==> config.mk <==
export PLATFORM = asap7
export DESIGN_NAME = fetch
export DESIGN_NICKNAME = d
export VERILOG_FILES = /design/src/rtl/pipes_pkg.sv /design/src/rtl/fetch.sv
export SDC_FILE = /design/constraint.sdc
export NUM_CORES = 1
export LEC_CHECK = 0
export BUFFER_PORTS_ARGS = -buffer_cell BUFx2_ASAP7_75t_R
export CAP_MARGIN = 10
export CELL_PAD_IN_SITES_DETAIL_PLACEMENT = 1
export CELL_PAD_IN_SITES_GLOBAL_PLACEMENT = 1
export CORE_UTILIZATION = 43
export CORNER = TC
export DETAILED_ROUTE_END_ITERATION = 7
export GPL_ROUTABILITY_DRIVEN = 0
export PLACE_DENSITY = 0.77
export SLEW_MARGIN = 10
export SYNTH_ARGS = -nofsm -noshare
export SYNTH_HDL_FRONTEND = slang
export SYNTH_SLANG_ARGS = --single-unit
==> constraint.sdc <==
# times in ps, capacitances in fF
create_clock -name clk -period 350 [get_ports clk]
set_input_delay 0 -clock clk [delete_from_list [all_inputs] [get_ports clk]]
set_output_delay 0 -clock clk [all_outputs]
set_load 2 [all_outputs]
==> src/rtl/pipes_pkg.sv <==
// Shared types for the front-end pipeline: machine word, instruction word,
// fetch FSM states and the default reset PC.
`timescale 1ns/1ps
package pipes_pkg;

  typedef logic [63:0] word_t;
  typedef logic [31:0] instr_t;

  localparam word_t PC_RESET_DEFAULT = 64'h0000_0000_8000_0000;

  typedef enum logic [1:0] {
    ST_FETCH = 2'd0,
    ST_HOLD  = 2'd1,
    ST_DRAIN = 2'd2
  } fetch_state_t;

  // Instructions are word aligned; the low two target bits carry no meaning.
  function automatic word_t align_pc(input word_t pc);
    return {pc[63:2], 2'b00};
  endfunction

endpackage

==> src/rtl/fetch.sv <==
// Instruction fetch stage: one outstanding request, a one-entry skid buffer
// for decode back-pressure, and discard of wrong-path responses after a redirect.
`timescale 1ns/1ps
module fetch
  import pipes_pkg::*;
#(
  parameter word_t PC_RESET = PC_RESET_DEFAULT
) (
  input  logic         clk,
  input  logic         reset,
  input  logic         redirect_valid,
  input  logic [63:0]  redirect_pc,
  input  logic         stall,
  output logic         ireq_valid,
  output logic [63:0]  ireq_addr,
  input  logic         iresp_data_ok,
  input  logic [31:0]  iresp_data,
  output logic         out_valid,
  output logic [63:0]  out_pc,
  output logic [31:0]  out_instr
);

  fetch_state_t state_q, state_d;
  word_t        pc_q, pc_d;
  word_t        req_addr_q, req_addr_d;
  word_t        skid_pc_q, skid_pc_d;
  instr_t       skid_instr_q, skid_instr_d;
  word_t        out_pc_q, out_pc_d;
  instr_t       out_instr_q, out_instr_d;
  logic         out_valid_q, out_valid_d;

  logic         slot_free;
  word_t        pc_inc;
  word_t        redirect_tgt;

  assign slot_free    = !out_valid_q || !stall;
  assign pc_inc       = pc_q + 64'd4;
  assign redirect_tgt = align_pc(redirect_pc);

  // The request is withheld while reset is held so nothing issues before release.
  assign ireq_valid = reset && (state_q != ST_HOLD);
  assign ireq_addr  = req_addr_q;
  assign out_valid  = out_valid_q;
  assign out_pc     = out_pc_q;
  assign out_instr  = out_instr_q;

  always_comb begin
    state_d      = state_q;
    pc_d         = pc_q;
    req_addr_d   = req_addr_q;
    skid_pc_d    = skid_pc_q;
    skid_instr_d = skid_instr_q;
    out_pc_d     = out_pc_q;
    out_instr_d  = out_instr_q;
    out_valid_d  = out_valid_q;

    if (redirect_valid) begin
      out_valid_d = 1'b0;
      pc_d        = redirect_tgt;
      case (state_q)
        ST_FETCH: begin
          // An unanswered request cannot be retracted, so its answer is drained.
          if (iresp_data_ok) req_addr_d = redirect_tgt;
          else               state_d    = ST_DRAIN;
        end
        ST_HOLD: begin
          req_addr_d = redirect_tgt;
          state_d    = ST_FETCH;
        end
        ST_DRAIN: begin
          if (iresp_data_ok) begin
            req_addr_d = redirect_tgt;
            state_d    = ST_FETCH;
          end
        end
        default: state_d = ST_FETCH;
      endcase
    end else begin
      case (state_q)
        ST_FETCH: begin
          if (iresp_data_ok) begin
            if (slot_free) begin
              out_pc_d    = req_addr_q;
              out_instr_d = iresp_data;
              out_valid_d = 1'b1;
              pc_d        = pc_inc;
              req_addr_d  = pc_inc;
            end else begin
              skid_pc_d    = req_addr_q;
              skid_instr_d = iresp_data;
              state_d      = ST_HOLD;
            end
          end else if (slot_free) begin
            out_valid_d = 1'b0;
          end
        end
        ST_HOLD: begin
          if (!stall) begin
            out_pc_d    = skid_pc_q;
            out_instr_d = skid_instr_q;
            out_valid_d = 1'b1;
            pc_d        = pc_inc;
            req_addr_d  = pc_inc;
            state_d     = ST_FETCH;
          end
        end
        ST_DRAIN: begin
          if (slot_free) out_valid_d = 1'b0;
          if (iresp_data_ok) begin
            req_addr_d = pc_q;
            state_d    = ST_FETCH;
          end
        end
        default: state_d = ST_FETCH;
      endcase
    end
  end

  always_ff @(posedge clk or negedge reset) begin
    if (!reset) begin
      state_q      <= ST_FETCH;
      pc_q         <= PC_RESET;
      req_addr_q   <= PC_RESET;
      skid_pc_q    <= '0;
      skid_instr_q <= '0;
      out_pc_q     <= '0;
      out_instr_q  <= '0;
      out_valid_q  <= 1'b0;
    end else begin
      state_q      <= state_d;
      pc_q         <= pc_d;
      req_addr_q   <= req_addr_d;
      skid_pc_q    <= skid_pc_d;
      skid_instr_q <= skid_instr_d;
      out_pc_q     <= out_pc_d;
      out_instr_q  <= out_instr_d;
      out_valid_q  <= out_valid_d;
    end
  end

endmodule

==> asap7_excerpts/config.mk <==
# Some lines of asap7/config.mk
# A value set with ?= is a default, which the design's own settings replace.
export DONT_USE_CELLS          = *x1p*_ASAP7* *xp*_ASAP7*
export DONT_USE_CELLS          += SDF* ICG*
export MIN_ROUTING_LAYER       ?= M2
export MIN_CLK_ROUTING_LAYER   ?= M4
export MAX_ROUTING_LAYER       ?= M7
==> asap7_excerpts/tech.lef <==
# Some lines of asap7/lef/asap7_tech_1x_201209.lef
LAYER M2
  TYPE ROUTING ;
  DIRECTION HORIZONTAL ;
  WIDTH 0.018 ;
  PITCH 0.045 0.036 ;
END M2
LAYER M3
  TYPE ROUTING ;
  DIRECTION VERTICAL ;
  PITCH 0.036 ;
  WIDTH 0.018 ;
END M3
LAYER M4
  TYPE ROUTING ;
  DIRECTION HORIZONTAL ;
  PITCH 0.048 ;
  WIDTH 0.024 ;
END M4
LAYER M5
  TYPE ROUTING ;
  DIRECTION VERTICAL ;
  PITCH 0.048 ;
  WIDTH 0.024 ;
END M5
LAYER M6
  TYPE ROUTING ;
  DIRECTION HORIZONTAL ;
  PITCH 0.064 ;
  WIDTH 0.032 ;
END M6
LAYER M7
  TYPE ROUTING ;
  DIRECTION VERTICAL ;
  PITCH 0.064 ;
  WIDTH 0.032 ;
  TYPE ROUTING ;
  DIRECTION VERTICAL ;
END M7
# Some lines of asap7/lef/asap7sc7p5t_28_R_1x_220121a.lef
SITE asap7sc7p5t
  CLASS CORE ;
  SIZE 0.054 BY 0.270 ;
END asap7sc7p5t
==> asap7_excerpts/setRC.tcl <==
# Some lines of asap7/setRC.tcl
# kohm/um and fF/um, for estimates until the routed wires are extracted.
set_layer_rc -layer M2 -resistance 4.62311E-02 -capacitance 1.84542E-01
set_layer_rc -layer M3 -resistance 3.63251E-02 -capacitance 1.53955E-01
set_layer_rc -layer M4 -resistance 2.03083E-02 -capacitance 1.89434E-01
set_layer_rc -layer M5 -resistance 1.93005E-02 -capacitance 1.71593E-01
set_layer_rc -layer M6 -resistance 1.18619E-02 -capacitance 1.76146E-01
set_layer_rc -layer M7 -resistance 1.25311E-02 -capacitance 1.47030E-01
set_wire_rc -signal -resistance 3.23151E-02 -capacitance 1.73323E-01
set_wire_rc -clock -resistance 5.13971E-02 -capacitance 1.44549E-01
==> asap7_excerpts/cells.lib <==
/* Excerpt of the cell library that the flow read, with its values unchanged. Cells: for some kinds
   of gate, the type with the most total area after synthesis of the first run. It also covers part
   of the worst setup path after layout of the first run. Delay tables are given for some arcs of
   that path. Of an arc's conditions, only those that set its delay on the path are kept. All files
   have the units and conditions of the first. Other cells, attributes and tables are omitted. */
/* asap7/lib/NLDM/asap7sc7p5t_AO_RVT_TT_nldm_211120.lib.gz */
library (asap7sc7p5t_AO_RVT_TT_nldm_211120) {
  delay_model : table_lookup;
  capacitive_load_unit (1,ff);
  leakage_power_unit : "1pW";
  time_unit : "1ps";
  voltage_unit : "1V";
  nom_temperature : 25;
  nom_voltage : 0.7;
  operating_conditions (PVT_0P7V_25C) {
    process : 1;
    temperature : 25;
    voltage : 0.7;
  }
  lu_table_template (delay_template_7x7_x1) {
    variable_1 : input_net_transition;
    variable_2 : total_output_net_capacitance;
  }
  cell (AO21x1_ASAP7_75t_R) {
    area : 0.08748;
    leakage_power () {
      value : 121.333;
    }
    pin (Y) {
      direction : output;
      function : "(A1 * A2) + (B)";
    }
    pin (A1) {
      direction : input;
      capacitance : 0.556025;
    }
    pin (A2) {
      direction : input;
      capacitance : 0.57002;
    }
    pin (B) {
      direction : input;
      capacitance : 0.570737;
    }
  }
  cell (AO221x1_ASAP7_75t_R) {
    area : 0.1458;
    pin (Y) {
      direction : output;
      function : "(A1 * A2) + (B1 * B2) + (C)";
      timing () {
        related_pin : "B1";
        timing_sense : positive_unate;
        timing_type : combinational;
        when : "(A1 * !A2 * B2 * !C)";
        cell_fall (delay_template_7x7_x1) {
          index_1 ("5, 10, 20, 40, 80, 160, 320");
          index_2 ("0.72, 1.44, 2.88, 5.76, 11.52, 23.04, 46.08");
          values ( \
            "26.8855, 30.4785, 36.3988, 46.6858, 65.8025, 103.277, 177.973", \
            "28.1389, 31.7204, 37.649, 47.9072, 67.0472, 104.522, 179.218", \
            "30.8034, 34.3809, 40.309, 50.6063, 69.7396, 107.217, 181.914", \
            "36.5942, 40.2273, 46.1038, 56.44, 75.547, 113.018, 187.709", \
            "44.5394, 48.2305, 54.4412, 64.9621, 84.3403, 121.848, 196.551", \
            "55.5984, 59.5933, 65.8996, 76.4503, 95.9521, 133.813, 208.627", \
            "70.2186, 74.693, 81.4212, 92.3524, 111.792, 149.34, 224.652" \
          );
        }
      }
    }
    pin (A1) {
      direction : input;
      capacitance : 0.47191;
    }
    pin (A2) {
      direction : input;
      capacitance : 0.437606;
    }
    pin (B1) {
      direction : input;
      capacitance : 0.517836;
    }
    pin (B2) {
      direction : input;
      capacitance : 0.484954;
    }
    pin (C) {
      direction : input;
      capacitance : 0.481658;
    }
  }
}
/* asap7/lib/NLDM/asap7sc7p5t_INVBUF_RVT_TT_nldm_220122.lib.gz */
library (asap7sc7p5t_INVBUF_RVT_TT_nldm_211120) {
  lu_table_template (delay_template_7x7_x1) {
    variable_1 : input_net_transition;
    variable_2 : total_output_net_capacitance;
  }
  cell (BUFx6f_ASAP7_75t_R) {
    area : 0.1458;
    pin (Y) {
      direction : output;
      function : "A";
      timing () {
        related_pin : "A";
        timing_sense : positive_unate;
        timing_type : combinational;
        cell_fall (delay_template_7x7_x1) {
          index_1 ("5, 10, 20, 40, 80, 160, 320");
          index_2 ("2.88, 5.76, 11.52, 23.04, 46.08, 92.16, 184.32");
          values ( \
            "15.8558, 18.1043, 21.8641, 28.5753, 41.4033, 66.7055, 117.228", \
            "17.6858, 19.9362, 23.7036, 30.4251, 43.2495, 68.5685, 119.083", \
            "21.2604, 23.4789, 27.2467, 33.9522, 46.7578, 72.028, 122.543", \
            "27.2737, 29.6023, 33.501, 40.2615, 53.0502, 78.4474, 128.971", \
            "35.5785, 38.1133, 42.1747, 49.1103, 61.9839, 87.2891, 137.748", \
            "46.8189, 49.6562, 54.0969, 61.3466, 74.2953, 99.6163, 150.213", \
            "62.2754, 65.5446, 70.569, 78.3292, 91.6669, 116.761, 167" \
          );
        }
      }
    }
    pin (A) {
      direction : input;
      capacitance : 1.20287;
    }
  }
}
/* asap7/lib/NLDM/asap7sc7p5t_OA_RVT_TT_nldm_211120.lib.gz */
library (asap7sc7p5t_OA_RVT_TT_nldm_211120) {
  lu_table_template (delay_template_7x7_x1) {
    variable_1 : input_net_transition;
    variable_2 : total_output_net_capacitance;
  }
  cell (OA211x2_ASAP7_75t_R) {
    area : 0.11664;
    leakage_power () {
      value : 158.446;
    }
    pin (Y) {
      direction : output;
      function : "(A1 * B * C) + (A2 * B * C)";
      timing () {
        related_pin : "B";
        timing_sense : positive_unate;
        timing_type : combinational;
        when : "(A1 * A2 * C)";
        cell_fall (delay_template_7x7_x1) {
          index_1 ("5, 10, 20, 40, 80, 160, 320");
          index_2 ("1.44, 2.88, 5.76, 11.52, 23.04, 46.08, 92.16");
          values ( \
            "35.09, 39.0991, 45.5272, 56.2338, 75.6081, 113.393, 188.486", \
            "36.8354, 40.8781, 47.2683, 57.9714, 77.4708, 115.231, 190.341", \
            "40.1358, 44.159, 50.5925, 61.3056, 80.8182, 118.601, 193.693", \
            "47.7278, 51.6978, 58.1822, 68.9126, 88.4301, 126.244, 201.343", \
            "61.6576, 65.7377, 72.195, 82.9658, 102.491, 140.269, 215.308", \
            "82.877, 87.5061, 94.5731, 105.796, 125.486, 163.275, 238.28", \
            "113.474, 118.779, 126.622, 138.773, 158.961, 196.839, 271.905" \
          );
        }
      }
    }
    pin (A1) {
      direction : input;
      capacitance : 0.488092;
    }
    pin (A2) {
      direction : input;
      capacitance : 0.516908;
    }
    pin (B) {
      direction : input;
      capacitance : 0.393812;
    }
    pin (C) {
      direction : input;
      capacitance : 0.404454;
    }
  }
}
/* asap7/lib/NLDM/asap7sc7p5t_SEQ_RVT_TT_nldm_220123.lib */
library (asap7sc7p5t_SEQ_RVT_TT_nldm_220123) {
  cell (DFFASRHQNx1_ASAP7_75t_R) {
    area : 0.37908;
    leakage_power () {
      value : 288.555;
    }
    pin (QN) {
      direction : output;
      function : "IQN";
    }
    pin (CLK) {
      direction : input;
      capacitance : 0.462899;
    }
    pin (D) {
      direction : input;
      capacitance : 0.561679;
    }
    pin (RESETN) {
      direction : input;
      capacitance : 0.73979;
    }
    pin (SETN) {
      direction : input;
      capacitance : 1.07945;
    }
    ff (IQN,IQNN) {
      clear : "!SETN";
      clocked_on : "CLK";
      next_state : "!D";
      preset : "!RESETN";
    }
  }
}
* Word level (Yosys, flattened, before mapping)
Cells that the tools add are included.
** Word-level totals
- Register bits :: 323
- Input port bits :: 101
- Output and inout bits :: 162
- Word-level logic and storage cells :: 73
** Cells by class
- Add/sub/neg operators :: 1
- Eq/ne operators :: 15
- Muxes and demuxes :: 32
- Bitwise logic cells :: 2
- Reductions and logical operators :: 15
** Operators by type and width (number)
- 64-bit 2-to-1 mux :: 10
- 64-bit case mux with 2 select lines :: 3
- 64-bit case mux with 3 select lines :: 1
- 32-bit 2-to-1 mux :: 3
- 64-bit by 3-bit adder with 64-bit output (second input constant) :: 1
- 32-bit case mux with 2 select lines :: 1
- 3-bit inequality test (second input constant) :: 6
- 2-bit 2-to-1 mux :: 6
- 4-bit AND reduction :: 3
- 7-bit AND reduction :: 1
- 2-bit inequality test (second input constant) :: 3
- 3-bit by 2-bit inequality test with 1-bit output (second input constant) :: 2
- 2-bit case mux with 3 select lines :: 1
- 1-bit 2-to-1 mux :: 5
- 5-bit AND reduction :: 1
- 4-bit inequality test (second input constant) :: 1
- 2-bit case mux with 2 select lines :: 1
- 4-bit nonzero test :: 1
- 1-bit case mux with 3 select lines :: 1
- 3-bit AND reduction :: 1
- 3-bit nonzero test :: 1
- 2-bit by 1-bit == test with 1-bit output (second input constant) :: 1
- 2-bit == test (second input constant) :: 1
- 1-bit zero test :: 2
- 7 further kinds :: 8

* Logic depth before layout (Yosys ltp)
Gate-level depths: netlist of the first run.
- Word-level depth :: 6
- Mapped depth :: 9
- Gate-level depth less buffers :: 6

* Least setup slack after synthesis of the first run
No wires, ideal clock.
- Kind :: register -> register
- Start :: register pc_q[11]
- End :: register pc_q[50]
- Library setup time :: 28.3 ps
- Arrival time :: 321.0 ps
- Path slack :: 0.7 ps
- Cell stages (with the launch flop) :: 8
- Path buffers :: 1
- Clock period less this slack :: 349.3 ps
- Cells stage by stage :: DFFASRHQNx1 -> OR4x1 -> OR4x1 -> BUFx3 -> OR4x1 -> NOR2x1 -> XNOR2x2 -> OAI21x1
** Between the ends
- Word-level cells in the longest chain between the ends :: 5
- Elaborated cells on any way between the ends :: 6
** Ends and longest elaborated chain
- from (decl) :: line fetch.sv:24 : word_t pc_q, pc_d;
- from (signal assigned) :: line fetch.sv:131 : pc_q <= pc_d;
- 64-bit by 3-bit adder with 64-bit output * :: line fetch.sv:37 : assign pc_inc = pc_q + 64'd4;
- 64-bit 2-to-1 mux :: line fetch.sv:82 : if (slot_free) begin
- 64-bit 2-to-1 mux :: line fetch.sv:81 : if (iresp_data_ok) begin
- 64-bit case mux with 2 select lines * :: line fetch.sv:79 : case (state_q)
- 64-bit 2-to-1 mux * :: line fetch.sv:57 : if (redirect_valid) begin
Every way passes the cells marked *; elsewhere a longest branch is shown, timed or not. The select of a mux whose other input is x is not followed.
A chain may end at the register's enable or synchronous reset.

* Worst setup path in the final report of the first run
- Start :: register pc_q[11]
- End :: register req_addr_q[53], in the netlist ireq_addr[53]
** Between the ends
- Word-level cells in the longest chain between the ends :: 5
- Elaborated cells on any way between the ends :: 6
** Ends and longest elaborated chain
- 64-bit by 3-bit adder with 64-bit output * :: line fetch.sv:37
- 64-bit 2-to-1 mux :: line fetch.sv:82
- 64-bit 2-to-1 mux :: line fetch.sv:81
- 64-bit case mux with 3 select lines * :: line fetch.sv:79
- 64-bit 2-to-1 mux * :: line fetch.sv:57
- to (signal assigned) :: line fetch.sv:132 : req_addr_q <= req_addr_d;
- to (decl) :: line fetch.sv:25 : word_t req_addr_q, req_addr_d;
Marked as above.

* Use of the excerpt's cells after synthesis of the first run
** Instances and area
- DFFASRHQNx1 :: number 318, total area 120.547 µm²
- AO21x1 :: number 290, total area 25.369 µm²
- OA211x2 :: number 127, total area 14.813 µm²
- AO221x1 :: number 34, total area 4.957 µm²
- BUFx6f :: number 8, total area 1.166 µm²
- types not in the excerpt (38) :: number 1085, total area 94.916 µm²
- total :: number 1862, total area 261.769 µm²

* Slew, load and delay along the final worst setup path of the first run
With extracted wires. A load is pins plus wire; the timer also models wire resistance, so a delay can differ from the table's value at that load.
** Start of the path
- Kind :: register -> register
- Clock arrival at the launching flip-flop :: 92.8 ps
** Arc by arc
- DFFASRHQNx1 :: pins CLK -> QN, transitions rise -> fall, wire delay to the input 0.0 ps, slew at the input 17.8 ps, fanout 4, load 3.37 fF, arc delay 73.6 ps
- OR4x1 :: pins B -> Y, transitions fall -> fall, wire delay to the input 0.6 ps, slew at the input 42.4 ps, fanout 2, load 1.59 fF, arc delay 47.3 ps
- OR4x1 :: pins D -> Y, transitions fall -> fall, wire delay to the input 0.1 ps, slew at the input 20.7 ps, fanout 3, load 4.23 fF, arc delay 55.2 ps
- BUFx6f :: pins A -> Y, transitions fall -> fall, wire delay to the input 0.3 ps, slew at the input 39.8 ps, fanout 5, load 7.71 fF, arc delay 29.9 ps
- OR3x2 :: pins B -> Y, transitions fall -> fall, wire delay to the input 2.5 ps, slew at the input 17.6 ps, fanout 6, load 7.07 fF, arc delay 49.9 ps
- OR2x2 :: pins A -> Y, transitions fall -> fall, wire delay to the input 1.0 ps, slew at the input 35.6 ps, fanout 1, load 0.59 fF, arc delay 28.9 ps
- AO221x1 :: pins B1 -> Y, transitions fall -> fall, wire delay to the input 0.0 ps, slew at the input 8.8 ps, fanout 1, load 0.46 fF, arc delay 26.6 ps
- OA211x2 :: pins B -> Y, transitions fall -> fall, wire delay to the input 0.0 ps, slew at the input 12.5 ps, fanout 1, load 0.64 fF, arc delay 35.4 ps
** At the end point
- Arrival time :: 444.1 ps
- Required time :: 429.2 ps
- Path slack :: -15.0 ps

==> results.md, run 1 <==
Clock network:
- The clock latency on the worst-skew pair is 94 ps.
- The clock transition at the register clock pins on the worst setup and hold paths after CTS is 18 ps.
- The TritonCTS clock tree is built.
- CTS saw 318 sinks.
- In this run the clock root is driven by a BUFx8_ASAP7_75t_R.
- The number of buffers on the longest clock path is 3.
- Counting the buffers created by CTS gives 19.
- In this run the number of H-tree levels came out at 1.

Floorplanning:
- For this configuration, the core starts out at a cell density of 43.3%.
- The number of placed I/O pins is 263.
- The floorplan has 91 rows.
- Measured along the y axis, the die boundary spans 26.7 µm.
- In this run the standard cell core region covers 605 µm².
- The die is 26.7 µm wide.
- The floorplan step defined a die boundary enclosing 711 µm².

Worst setup path:
- STA puts the critical path data arrival time at 444 ps.
- The startpoint kind of the worst setup timing path is a flip-flop.
- The path type of the worst setup path is flip-flop to flip-flop.
- The worst setup path is captured at a flip-flop.
- The largest fanout on the critical path is 6.
- The delay contributed by the slowest stage of the critical path is 74 ps.
- The cell with the largest stage delay on the worst path is DFFASRHQNx1_ASAP7_75t_R.
- The cell repeated most along the worst path is OR4x1_ASAP7_75t_R.
- The endpoint required time on the critical path is 429 ps.
- Walking the worst path, the cells encountered are OR4x1 > OR4x1 > BUFx6f > OR3x2 > OR2x2 > AO221x1 > OA211x2.

Global route:
- The largest net degree at the start of global routing is 97.
- The combined global-route utilization of all metal layers is 13.8%.
- The global-route wire length before repair is 12,500 µm.
- The total overflow left after global routing is 0.
- The via count of the first global-routing pass was 21,784.

Outcome:
- The run finished, with violations left.
- The final reports fail on hold timing, setup timing.

Timing:
- The post-route setup TNS is -278 ps.
- The shortest clock period the worst path allows after layout is 365 ps.
- Clock skew on the completed layout was measured at 12.2 ps.
- Setup repair after global routing could not meet its margin everywhere.
- In this run the tightest slew margin relative to its limit is 32.4%.
- The final number of setup-violating endpoints is 48.
- The final count of hold timing violations was 1.
- The final worst-path cycle share is 104%.
- The worst hold margin is -0.112 ps.
- The least setup slack across all paths after layout is -15.0 ps.
- The number of pins with negative max-slew slack in the final report is 0.
- The highest attainable clock frequency is 2.74 GHz.
- For the pin with the worst max-slew slack, the measured transition is 216 ps.

Synth:
- The number of standard cells after synthesis is 1,862.
- The library cell with the largest summed area after synthesis is DFFASRHQNx1_ASAP7_75t_R.
- By count the netlist is led by 318 x DFFASRHQNx1_ASAP7_75t_R, 290 x AO21x1_ASAP7_75t_R, 249 x INVx1_ASAP7_75t_R.
- For this run, the number of Yosys warnings is 1.
- The sequential area share after synthesis is 46.1%.
- By area the synthesized netlist is led by DFFASRHQNx1_ASAP7_75t_R 46%, AO21x1_ASAP7_75t_R 9.7%, OA211x2_ASAP7_75t_R 5.7%.
- For this run, asynchronously set or reset flops after synthesis account for 100%.
- The number of distinct library cells after synthesis is 43.
- A synthesized cell averages 0.141 µm².
- The dominant register cell in the synthesized netlist is DFFASRHQNx1_ASAP7_75t_R.
- The flip-flop and latch count after synthesis is 318.
- The leading cell type by number of instances after synthesis is DFFASRHQNx1_ASAP7_75t_R.
- The cell area after synthesis is 262 µm².
- In this run the biggest area consumer among cell types represents 46.1% of the synthesized area.

Place:
- The number of port buffers is 260.
- Summed over all nets, the half-perimeter wirelength after detailed placement is 5460 µm.
- The cell area after placement is 301 µm².
- Timing analysis after detailed placement gives a worst setup slack of -3.25 ps.
- The total placed cells including tap cells is 2,596.

Cells and area:
- The number of diodes added for antenna fixing is 0.
- Fill cells in the final layout number 4,522.
- The fraction of final layout cells with drive strength greater than 1 is 43.1%.
- The total area of sequential cells is 121 µm².
- The finished layout holds 3,114 standard cells, fillers aside.
- At the end of the flow, the number of nets in the layout was 3,021.
- The area growth from synthesis to layout is 31.8%.
- Summing all non-filler instances in the final layout gives an area of 345 µm².
- Summing all multi-input logic gate instances after layout gives 118 µm².

Routing:
- The total wirelength of the detailed-routed design is 8360 µm.
- In the routed design, unresolved DRC markers number 0.
- After detailed routing, the M3 layer carries 4280 µm of wire.
- In this run the remaining antenna-violating nets after routing total 0.
- The routed length per instance is 2.68 µm.
- Detailed routing placed a total of 965 µm of wire on M4.
- After detailed routing, the wire length on M2 is 2860 µm.
- The total vias in the final route is 23,337.
- The number of violations reported at the end of detailed-routing iteration 0 is 625.
- The via density per instance is 7.49.
- The first-pass iteration count of the detailed router is 4.

Flow run:
- The reported max-cap violation count is 0.

Worst hold path:
- The worst hold path belongs to the class input port to flip-flop.

Power:
- Dividing total power by cell area gives a power density of 9830 nW/µm².
- In this run the static leakage power is 0.245 µW.
- The post-route total power is 3390 µW.
- The peak supply drop is 3.75 mV.
-- critical path, delay by kind of cell (launching register included) --
| kind | cells | cell delay, ps |
|---|---|---|
| AOI/OAI and AO/OA | 2 | 62 |
| buffers and inverters | 1 | 30 |
| DFF | 1 | 74 |
| and+or+nand+nor | 4 | 181 |
-- cells by family after synthesis --
kind of cell	after synthesis	share of synthesized area [%]
compound gates	704	28.5
buf+inv	409	8.95
simple gates	386	13.7
flops	318	46.1
xor+xnor	44	2.72
other cells	1	0.0167
-- path summary, 6_finish.rpt --
kind / startpoint / endpoint / slack, ps / depth (start not counted)
min in group asynchronous: reset / skid_pc_q[40] / 10 / 6
min: redirect_pc[28] / pc_q[28] / -0.1 / 7
max: pc_q[11] / ireq_addr[53] / -15 / 7
max reg2reg: pc_q[11] / ireq_addr[53] / -15 / 7
min reg2reg: ireq_addr[6] / ireq_addr[6] / 58 / 1
max in group asynchronous: reset / pc_q[31] / 188 / 7
-- what timing repair did --
action	CTS	global route
hold endpoints to repair	288	2
setup buffers	2	6
setup endpoints to repair	19	74
pin swaps	3	46
cloned	0	3
hold buffers	476	2
-- layer usage --
metal | GRT usage, % | up-vias | share of wire (%)
M1 | - | 8224 | -
M2 | 32.2 | 13076 | 34
M3 | 30.1 | 1779 | 51
M4 | 2.73 | 258 | 12
M5 | 2.38 | 0 | 2.9
M6 | 0 | 0 | 0
M7 | 0 | - | 0
-- cell type report --
type | count | share of cell area [%]
clock buffer | 27 | 1.94
clock inverter | 6 | 0.156
inverter | 249 | 3.17
multi-input combinational | 1134 | 34.2
sequential | 318 | 34.9
tap | 182 | 1.54
tie | 318 | 4.03
timing repair buffer | 880 | 20.0
-- flip-flops by register name, indices dropped and copies added, names as in the netlist --
register      cells
ireq_addr        63
state_q           2
skid_instr_q     32
skid_pc_q        63
pc_q             62
out_pc           63
out_instr        32
out_valid         1
-- power by group --
group	internal (µW)	total (µW)	switching (µW)	leakage [µW]
sequential	1260	1380	125	0.0565
combinational	608	1210	605	0.178
clock	405	800	394	0.0109
-- stage by stage --
stage               utilization (%)  hold slack (ps)
finish                         57.0           -0.112
detailed placement             49.8             15.9
global placement               49.8             18.7
CTS                            56.8            0.206
global route                   57.0            0.106
floorplan                         -            -26.7
-- placed cells by master (no fill, tap or decap), drive strengths merged, types with 34 or more instances in the layout --
cell type	count
AND3	42
OAI21	61
DFFASRHQN	318
AO21	292
NAND2	82
OA211	127
TIEHI	318
OR3	59
OA21	101
INV	255
OR4	62
OR2	34
BUF	907
AO221	34
NOR2	60
AOI21	52
No activity file was read; power rests on OpenSTA's default activity.
==> run 2, diff against run 1 <==
- MAX_ROUTING_LAYER: not set -> M5
==> results.md, run 2 (synthesis gave the netlist of run 1 again) <==
Timing:
- Across all setup checks in the final design, the least slack found is -14.9 ps.
- For the pin with the worst max-slew slack, the measured transition is 223 ps.
- Hold timing on the final database bottoms out at a slack of 3.85 ps.
- The highest attainable clock frequency is 2.74 GHz.
- The final count of hold timing violations is 0.
- The final setup skew is 11.5 ps.
- Setup repair after global routing could not meet its margin everywhere.
- The number of pins with negative max-slew slack in the final report was 0.
- The final worst-path cycle share is 104%.
- The post-route setup TNS is -274 ps.
- The worst pin sits at a relative slew slack of 30.4%.
- The shortest clock period the worst path allows after layout is 365 ps.
- The final number of setup-violating endpoints is 48.

Cells and area:
- The final design utilization is 57.3%.
- The post-route cell area is 346 µm².
- The net count of the finished layout is 3,026.
- The area growth from synthesis to layout is 32.3%.
- The leading cell type in the layout, fill and taps excluded is BUFx2_ASAP7_75t_R.
- The area used by multi-input combinational logic is 118 µm².
- The number of diodes added for antenna fixing is 0.
- The final-layout fill cell count is 4,501.
- The top cell types in the final layout, fill and taps aside, are 738 x BUFx2_ASAP7_75t_R, 318 x DFFASRHQNx1_ASAP7_75t_R, 318 x TIEHIx1_ASAP7_75t_R, 290 x AO21x1_ASAP7_75t_R, 246 x INVx1_ASAP7_75t_R.
- Cells with a size suffix above 1 make up 43.1% of the layout.
- Across the whole layout, storage elements account for 121 µm².

Clock network:
- In this run, CTS created clock tree buffers numbering 20.
- The later pin in the worst-skew pair is clocked with a latency of 96 ps.
- TritonCTS built the clock tree.
- The number of clock sinks is 318.
- Counting along the longest clock path gives a buffer depth of 3.
- Clock-pin slew was measured on the worst setup and hold paths at 19 ps.
- CTS built an H-tree with a depth of 1.
- The root buffer cell is BUFx8_ASAP7_75t_R.

Floorplanning:
- In this run the standard cell core region covers 605 µm².
- In this run the vertical extent of the chip is 26.7 µm.
- Once the floorplan was initialized, standard cells occupied 43.3% of the core.
- The die covers 711 µm².
- The width of the die is 26.7 µm.
- The standard-cell row count is 91.
- 263 I/O pins were placed.

Power:
- Summed over all cells, the static leakage comes to 0.247 µW.
- Summed over all nets, the switching power comes to 1140 µW.
- The sequential power share is 40.3%.
- IR analysis of the VDD net gives a maximum drop of 4.40 mV.
- In this run the power density over the cells is 9900 nW/µm².
- The switching portion of total power is 33.1%.
- The proportion of power drawn by the clock network is 24.5%.
- The logic gate share of total power is 35.3%.
- The cell internal power dissipation is 2290 µW.

Worst setup path:
- The setup path with the least slack is of type flip-flop to flip-flop.
- The endpoint required time on the critical path is 423 ps.
- STA classifies the critical path endpoint as a flip-flop.
- The startpoint of the lowest-slack register-to-register path is pc_q[5].
- The data arrival time at the worst-slack endpoint is 438 ps.
- The depth of the worst register-to-register path is 8.
- The gate family responsible for the most delay along the worst path is simple AND/OR/NAND/NOR gates.
- Walking the worst path, the cells encountered are OR5x1 > BUFx3 > BUFx6f > OR4x1 > OR3x1 > OR2x2 > XOR2x2 > AO221x1.
- In this run the worst path has a maximum fanout of 3.
- The worst setup path is launched from a flip-flop.
- In this run the critical register-to-register path is captured at ireq_addr[28].
- The register-to-register path setup slack is -15 ps.
- Among all stages on the critical path, the largest delay is contributed by DFFASRHQNx1_ASAP7_75t_R.
- The worst path buffer plus inverter count is 2.
- For this run, the slowest stage of the critical path takes 62 ps.

Global route:
- Global routing consumed, over all layers together, 18.0% of the routing resources.
- The total congestion overflow is 0.
- The first global-routing pass estimated 12,500 µm of wire.
- The via count of the first global-routing pass is 21,659.
- The largest net degree at the start of global routing is 97.

Routing:
- The total wirelength of the detailed-routed design is 8390 µm.
- The wire length on M4 is 960 µm.
- Wire segments on M3 add up to 4280 µm in the final route.
- The sum of routed wire segments on M2 is 2940 µm.
- After detailed routing, the average wire length per cell comes to 2.69 µm.
- The number of violations reported at the end of detailed-routing iteration 0 is 679.
- The via density per instance is 7.52.
- The first-pass iteration count of the detailed router is 4.
- The total vias in the final route is 23,463.
- The detail route stage leaves a number of antenna-violating nets equal to 0.
- After detailed routing, the number of remaining DRC violations is 0.

Worst hold path:
- For hold timing, the worst endpoint is pc_q[39].
- The type of the tightest min-delay check is input port to flip-flop.
- The worst hold path begins at redirect_pc[39].
- The worst hold path passes through 6 cells.

Outcome:
- The checks that failed: setup timing.
- The flow ran to the end, but the final reports show violations.

Place:
- The half-perimeter wire length after detailed placement is 5450 µm.
- The count of buffers added on input and output ports is 260.
- The cell area after placement is 301 µm².

Flow run:
- The reported max-cap violation count is 0.
==> run 2: cell count changes in the layout (fill, tap and decap cells not counted), sizes merged <==
cell,before,now
CKINVDC,0,2
AO221,34,35
INV,255,251
BUF,907,912
OR3,59,60
==> run 2: power by group through the flow <==
stage / Sequential, µW / Combinational, µW / Clock [µW]
finish: 1380 / 1210 / 840
detailed placement: 1400 / 1090 / 0
global placement: 1390 / 1070 / 0
CTS: 1380 / 1190 / 842
floorplan: 1380 / 782 / 0
global route: 1390 / 1270 / 874
==> run 2: worst max path at each step <==
| stage | from | end | slack (ps) | cells after the start |
|---|---|---|---|---|
| finish | pc_q[5] | ireq_addr[28] | -15 | 8 |
| global route | pc_q[6] | ireq_addr[43] | -18 | 8 |
| CTS | pc_q[5] | ireq_addr[50] | -8 | 7 |
| detailed placement | pc_q[6] | pc_q[54] | -1 | 7 |
| global placement | pc_q[6] | pc_q[54] | -0.8 | 7 |
| floorplan | pc_q[11] | pc_q[50] | 0.7 | 7 |
==> run 2: cell type report <==
| cell class | instances | share of cell area (%) |
|---|---|---|
| tap | 182 | 1.53 |
| timing repair buffer | 882 | 20.0 |
| multi-input combinational | 1136 | 34.2 |
| clock buffer | 30 | 2.08 |
| clock inverter | 4 | 0.269 |
| tie | 318 | 4.01 |
| sequential | 318 | 34.8 |
| inverter | 249 | 3.16 |
==> run 2: what timing repair did <==
| item | CTS | global route |
|---|---|---|
| hold buffers | 475 | 1 |
| hold endpoints to repair | 384 | 1 |
| cloned | 0 | 4 |
| pin swaps | 2 | 29 |
| setup buffers | 2 | 10 |
| endpoints found under the setup margin | 18 | 85 |
==> run 2: routing by layer <==
metal / track usage [%] / share of wire [%] / up-vias
M7: - / 0 / -
M6: - / 0 / 0
M5: 2.19 / 2.6 / 0
M4: 2.56 / 11 / 232
M3: 29.9 / 51 / 1757
M2: 32.4 / 35 / 13234
M1: - / - / 8240
==> run 2: metrics by stage <==
| stage | power [µW] | worst slack [ps] | std cells |
|---|---|---|---|
| final | 3430 | -14.9 | 3119 |
| after floorplan | 2170 | 0.683 | 2179 |
| after detailed placement | 2480 | -1.21 | 2594 |
| after CTS | 3410 | -7.89 | 3105 |
| after global placement | 2460 | -0.819 | 2594 |
| after global routing | 3530 | -18.0 | 3119 |
==> run 2: worst min-delay path: stages <==
cell and delay [ps]:
BUFx2_ASAP7_75t_R 15, BUFx2_ASAP7_75t_R 17, BUFx2_ASAP7_75t_R 17, BUFx2_ASAP7_75t_R 18, BUFx2_ASAP7_75t_R 20, OA21x2_ASAP7_75t_R 23
==> run 3, diff against run 2 <==
- SKIP_CTS_REPAIR_TIMING: not set -> 1
==> results.md, run 3 (synthesis gave the netlist of run 1 again) <==
Power:
- The sequential power share is 40.3%.
- Net switching is 33.2% of the power.
- The logic gate share of total power is 35.1%.
- For this design the static power due to leakage is 0.245 µW.
- Summed over all nets, the switching power comes to 1140 µW.
- The peak supply drop is 3.70 mV.
- The post-route total power is 3430 µW.
- The cell internal power dissipation is 2290 µW.
- In this run the power density over the cells is 9920 nW/µm².
- In this run, the clock network consumes 24.6% of the power.

Worst setup path:
- The setup path with the least slack is of type flip-flop to flip-flop.
- For the worst setup path, the data required time is 424 ps.
- For flop-to-flop paths, the worst setup slack is -15 ps.
- The largest fanout on the critical path is 3.
- In this run the critical register-to-register path is launched from pc_q[5].
- The data arrival time at the worst-slack endpoint is 439 ps.
- The startpoint kind of the worst setup timing path is a flip-flop.
- In this run the worst setup path begins at pc_q[5].
- STA classifies the critical path endpoint as a flip-flop.

Cells and area:
- Leaving out fill and tap cells, the most frequent cells in the layout are 733 x BUFx2_ASAP7_75t_R, 318 x DFFASRHQNx1_ASAP7_75t_R, 318 x TIEHIx1_ASAP7_75t_R, 290 x AO21x1_ASAP7_75t_R, 246 x INVx1_ASAP7_75t_R.
- The final design utilization is 57.1%.
- The filler cells instantiated in the layout total 4,499.
- The number of diodes added for antenna fixing is 0.
- In the final layout, the share of cells above drive strength 1 is 42.9%.
- For this run, the number of standard cells in the final layout without fillers is 3,110.
- The net count of the finished layout is 3,017.
- The area growth from synthesis to layout is 32.0%.
- The leading cell type in the layout, fill and taps excluded is BUFx2_ASAP7_75t_R.

Routing:
- The number of violations reported at the end of detailed-routing iteration 0 is 640.
- The routed length per instance is 2.71 µm.
- The wire length on M4 is 917 µm.
- Detailed routing placed a total of 4330 µm of wire on M3.
- The post-route DRC violation count is 0.
- The count of antenna-violating nets left after detailed routing is 0.
- In the routed layout, each cell is associated on average with a via count of 7.54.
- The sum of routed wire segments on M2 is 2960 µm.
- The first-pass iteration count of the detailed router is 6.
- Summed over all layers, the routed wires come to 8440 µm.
- The total vias in the final route is 23,441.

Global route:
- The combined global-route utilization of all metal layers is 15.9%.
- The first global-routing pass estimated 11,100 µm of wire.
- The via count of the first global-routing pass is 19,024.
- The total congestion overflow is 0.
- The largest net degree at the start of global routing is 97.

Worst hold path:
- The type of the tightest min-delay check is input port to flip-flop.
- In this run the most critical hold path is launched from redirect_pc[29].

Clock network:
- The clock latency on the worst-skew pair is 97 ps.
- The TritonCTS clock tree is built.
- Clock-pin slew was measured on the worst setup and hold paths at 22 ps.
- CTS built an H-tree with a depth of 1.
- Counting along the longest clock path gives a buffer depth of 3.
- The root buffer cell is BUFx8_ASAP7_75t_R.
- The total clock buffers created by CTS is 20.
- The clock net in this run drives a total of 318 sinks.

Timing:
- The number of pins with negative max-slew slack in the final report came to 0.
- The final worst-path cycle share is 104%.
- The shortest clock period the worst path allows after layout is 365 ps.
- After layout, the worst setup slack is -14.8 ps.
- Headroom to the max-slew limit came out at 29.3%.
- The final count of hold timing violations was 0.
- The transition at the pin with the smallest max-transition slack is 226 ps.
- The final number of setup-violating endpoints is 40.
- The final setup skew is 12.4 ps.
- The highest attainable clock frequency is 2.74 GHz.
- The post-route setup TNS is -276 ps.
- Setup repair after global routing could not meet its margin everywhere.

Place:
- The pre-CTS setup slack is -1.21 ps.
- The wire-length estimate of the detail-placed layout is 5450 µm.
- The number of placed instances, taps included, is 2,594.
- The number of port buffers is 260.

Floorplanning:
- The standard-cell row count is 91.
- The number of placed I/O pins is 263.
- Measured along the x axis, the die boundary spans 26.7 µm.
- Measured along the y axis, the die boundary spans 26.7 µm.
- The floorplan step defined a core boundary enclosing 605 µm².
- The total die area is 711 µm².
- The initial core utilization is 43.3%.

Outcome:
- The final reports fail on setup timing.
- The run finished, with violations left.

Flow run:
- The tool flagged a number of max-cap violations equal to 0.
==> run 3: cell types whose count changed in the layout (fill, tap and decap cells not counted), sizes merged <==
cell / change
BUF: -9
==> run 3: final cells by class <==
cell class	count	area [µm²]	share of cell area, %
clock buffers	30	7.20	2.08
flip-flops and latches	318	121	34.9
multi-input cells	1136	119	34.3
well taps	182	5.31	1.54
inverters	249	10.9	3.16
repair buffers	873	68.1	19.7
clock inverters	4	0.933	0.270
tie cells	318	13.9	4.03
==> run 3: layer usage <==
metal / global-route usage [%] / part of all wire [%] / up-vias
M1: - / - / 8221
M2: 30.0 / 35 / 13242
M4: 2.68 / 11 / 248
M5: 2.26 / 2.7 / 0
M7: - / 0 / -
M6: - / 0 / 0
M3: 24.9 / 51 / 1730
==> run 3: final timing paths <==
path	to	cells after the start
max	ireq_addr[28]	8
min	pc_q[29]	6
max reg2reg	ireq_addr[28]	8
min reg2reg	ireq_addr[5]	1
max in group asynchronous	pc_q[31]	7
min in group asynchronous	out_pc[19]	6
==> run 3: per-stage QoR <==
step / instance area (µm²) / hold WS (ps)
floorplan: 276 / -26.7
global placement: 301 / 19.1
detailed placement: 301 / 18.9
CTS: 309 / -82.1
global route: 346 / 0.596
finish: 346 / 3.21
==> run 3: worst max-delay path, cell delays in order, from the launching register on <==
cell and delay, ps:
DFFASRHQNx1_ASAP7_75t_R 62, OR5x1_ASAP7_75t_R 61, BUFx3_ASAP7_75t_R 29, BUFx6f_ASAP7_75t_R 18, OR4x1_ASAP7_75t_R 39, OR3x1_ASAP7_75t_R 42, OR2x2_ASAP7_75t_R 29, XOR2x2_ASAP7_75t_R 33
AO221x1_ASAP7_75t_R 26
==> run 3: power groups by stage <==
| stage | combinational (µW) | sequential [µW] | clock, µW |
|---|---|---|---|
| floorplan | 782 | 1380 | 0 |
| global placement | 1070 | 1390 | 0 |
| detailed placement | 1090 | 1400 | 0 |
| CTS | 1090 | 1380 | 842 |
| global route | 1260 | 1390 | 875 |
| finish | 1200 | 1380 | 842 |
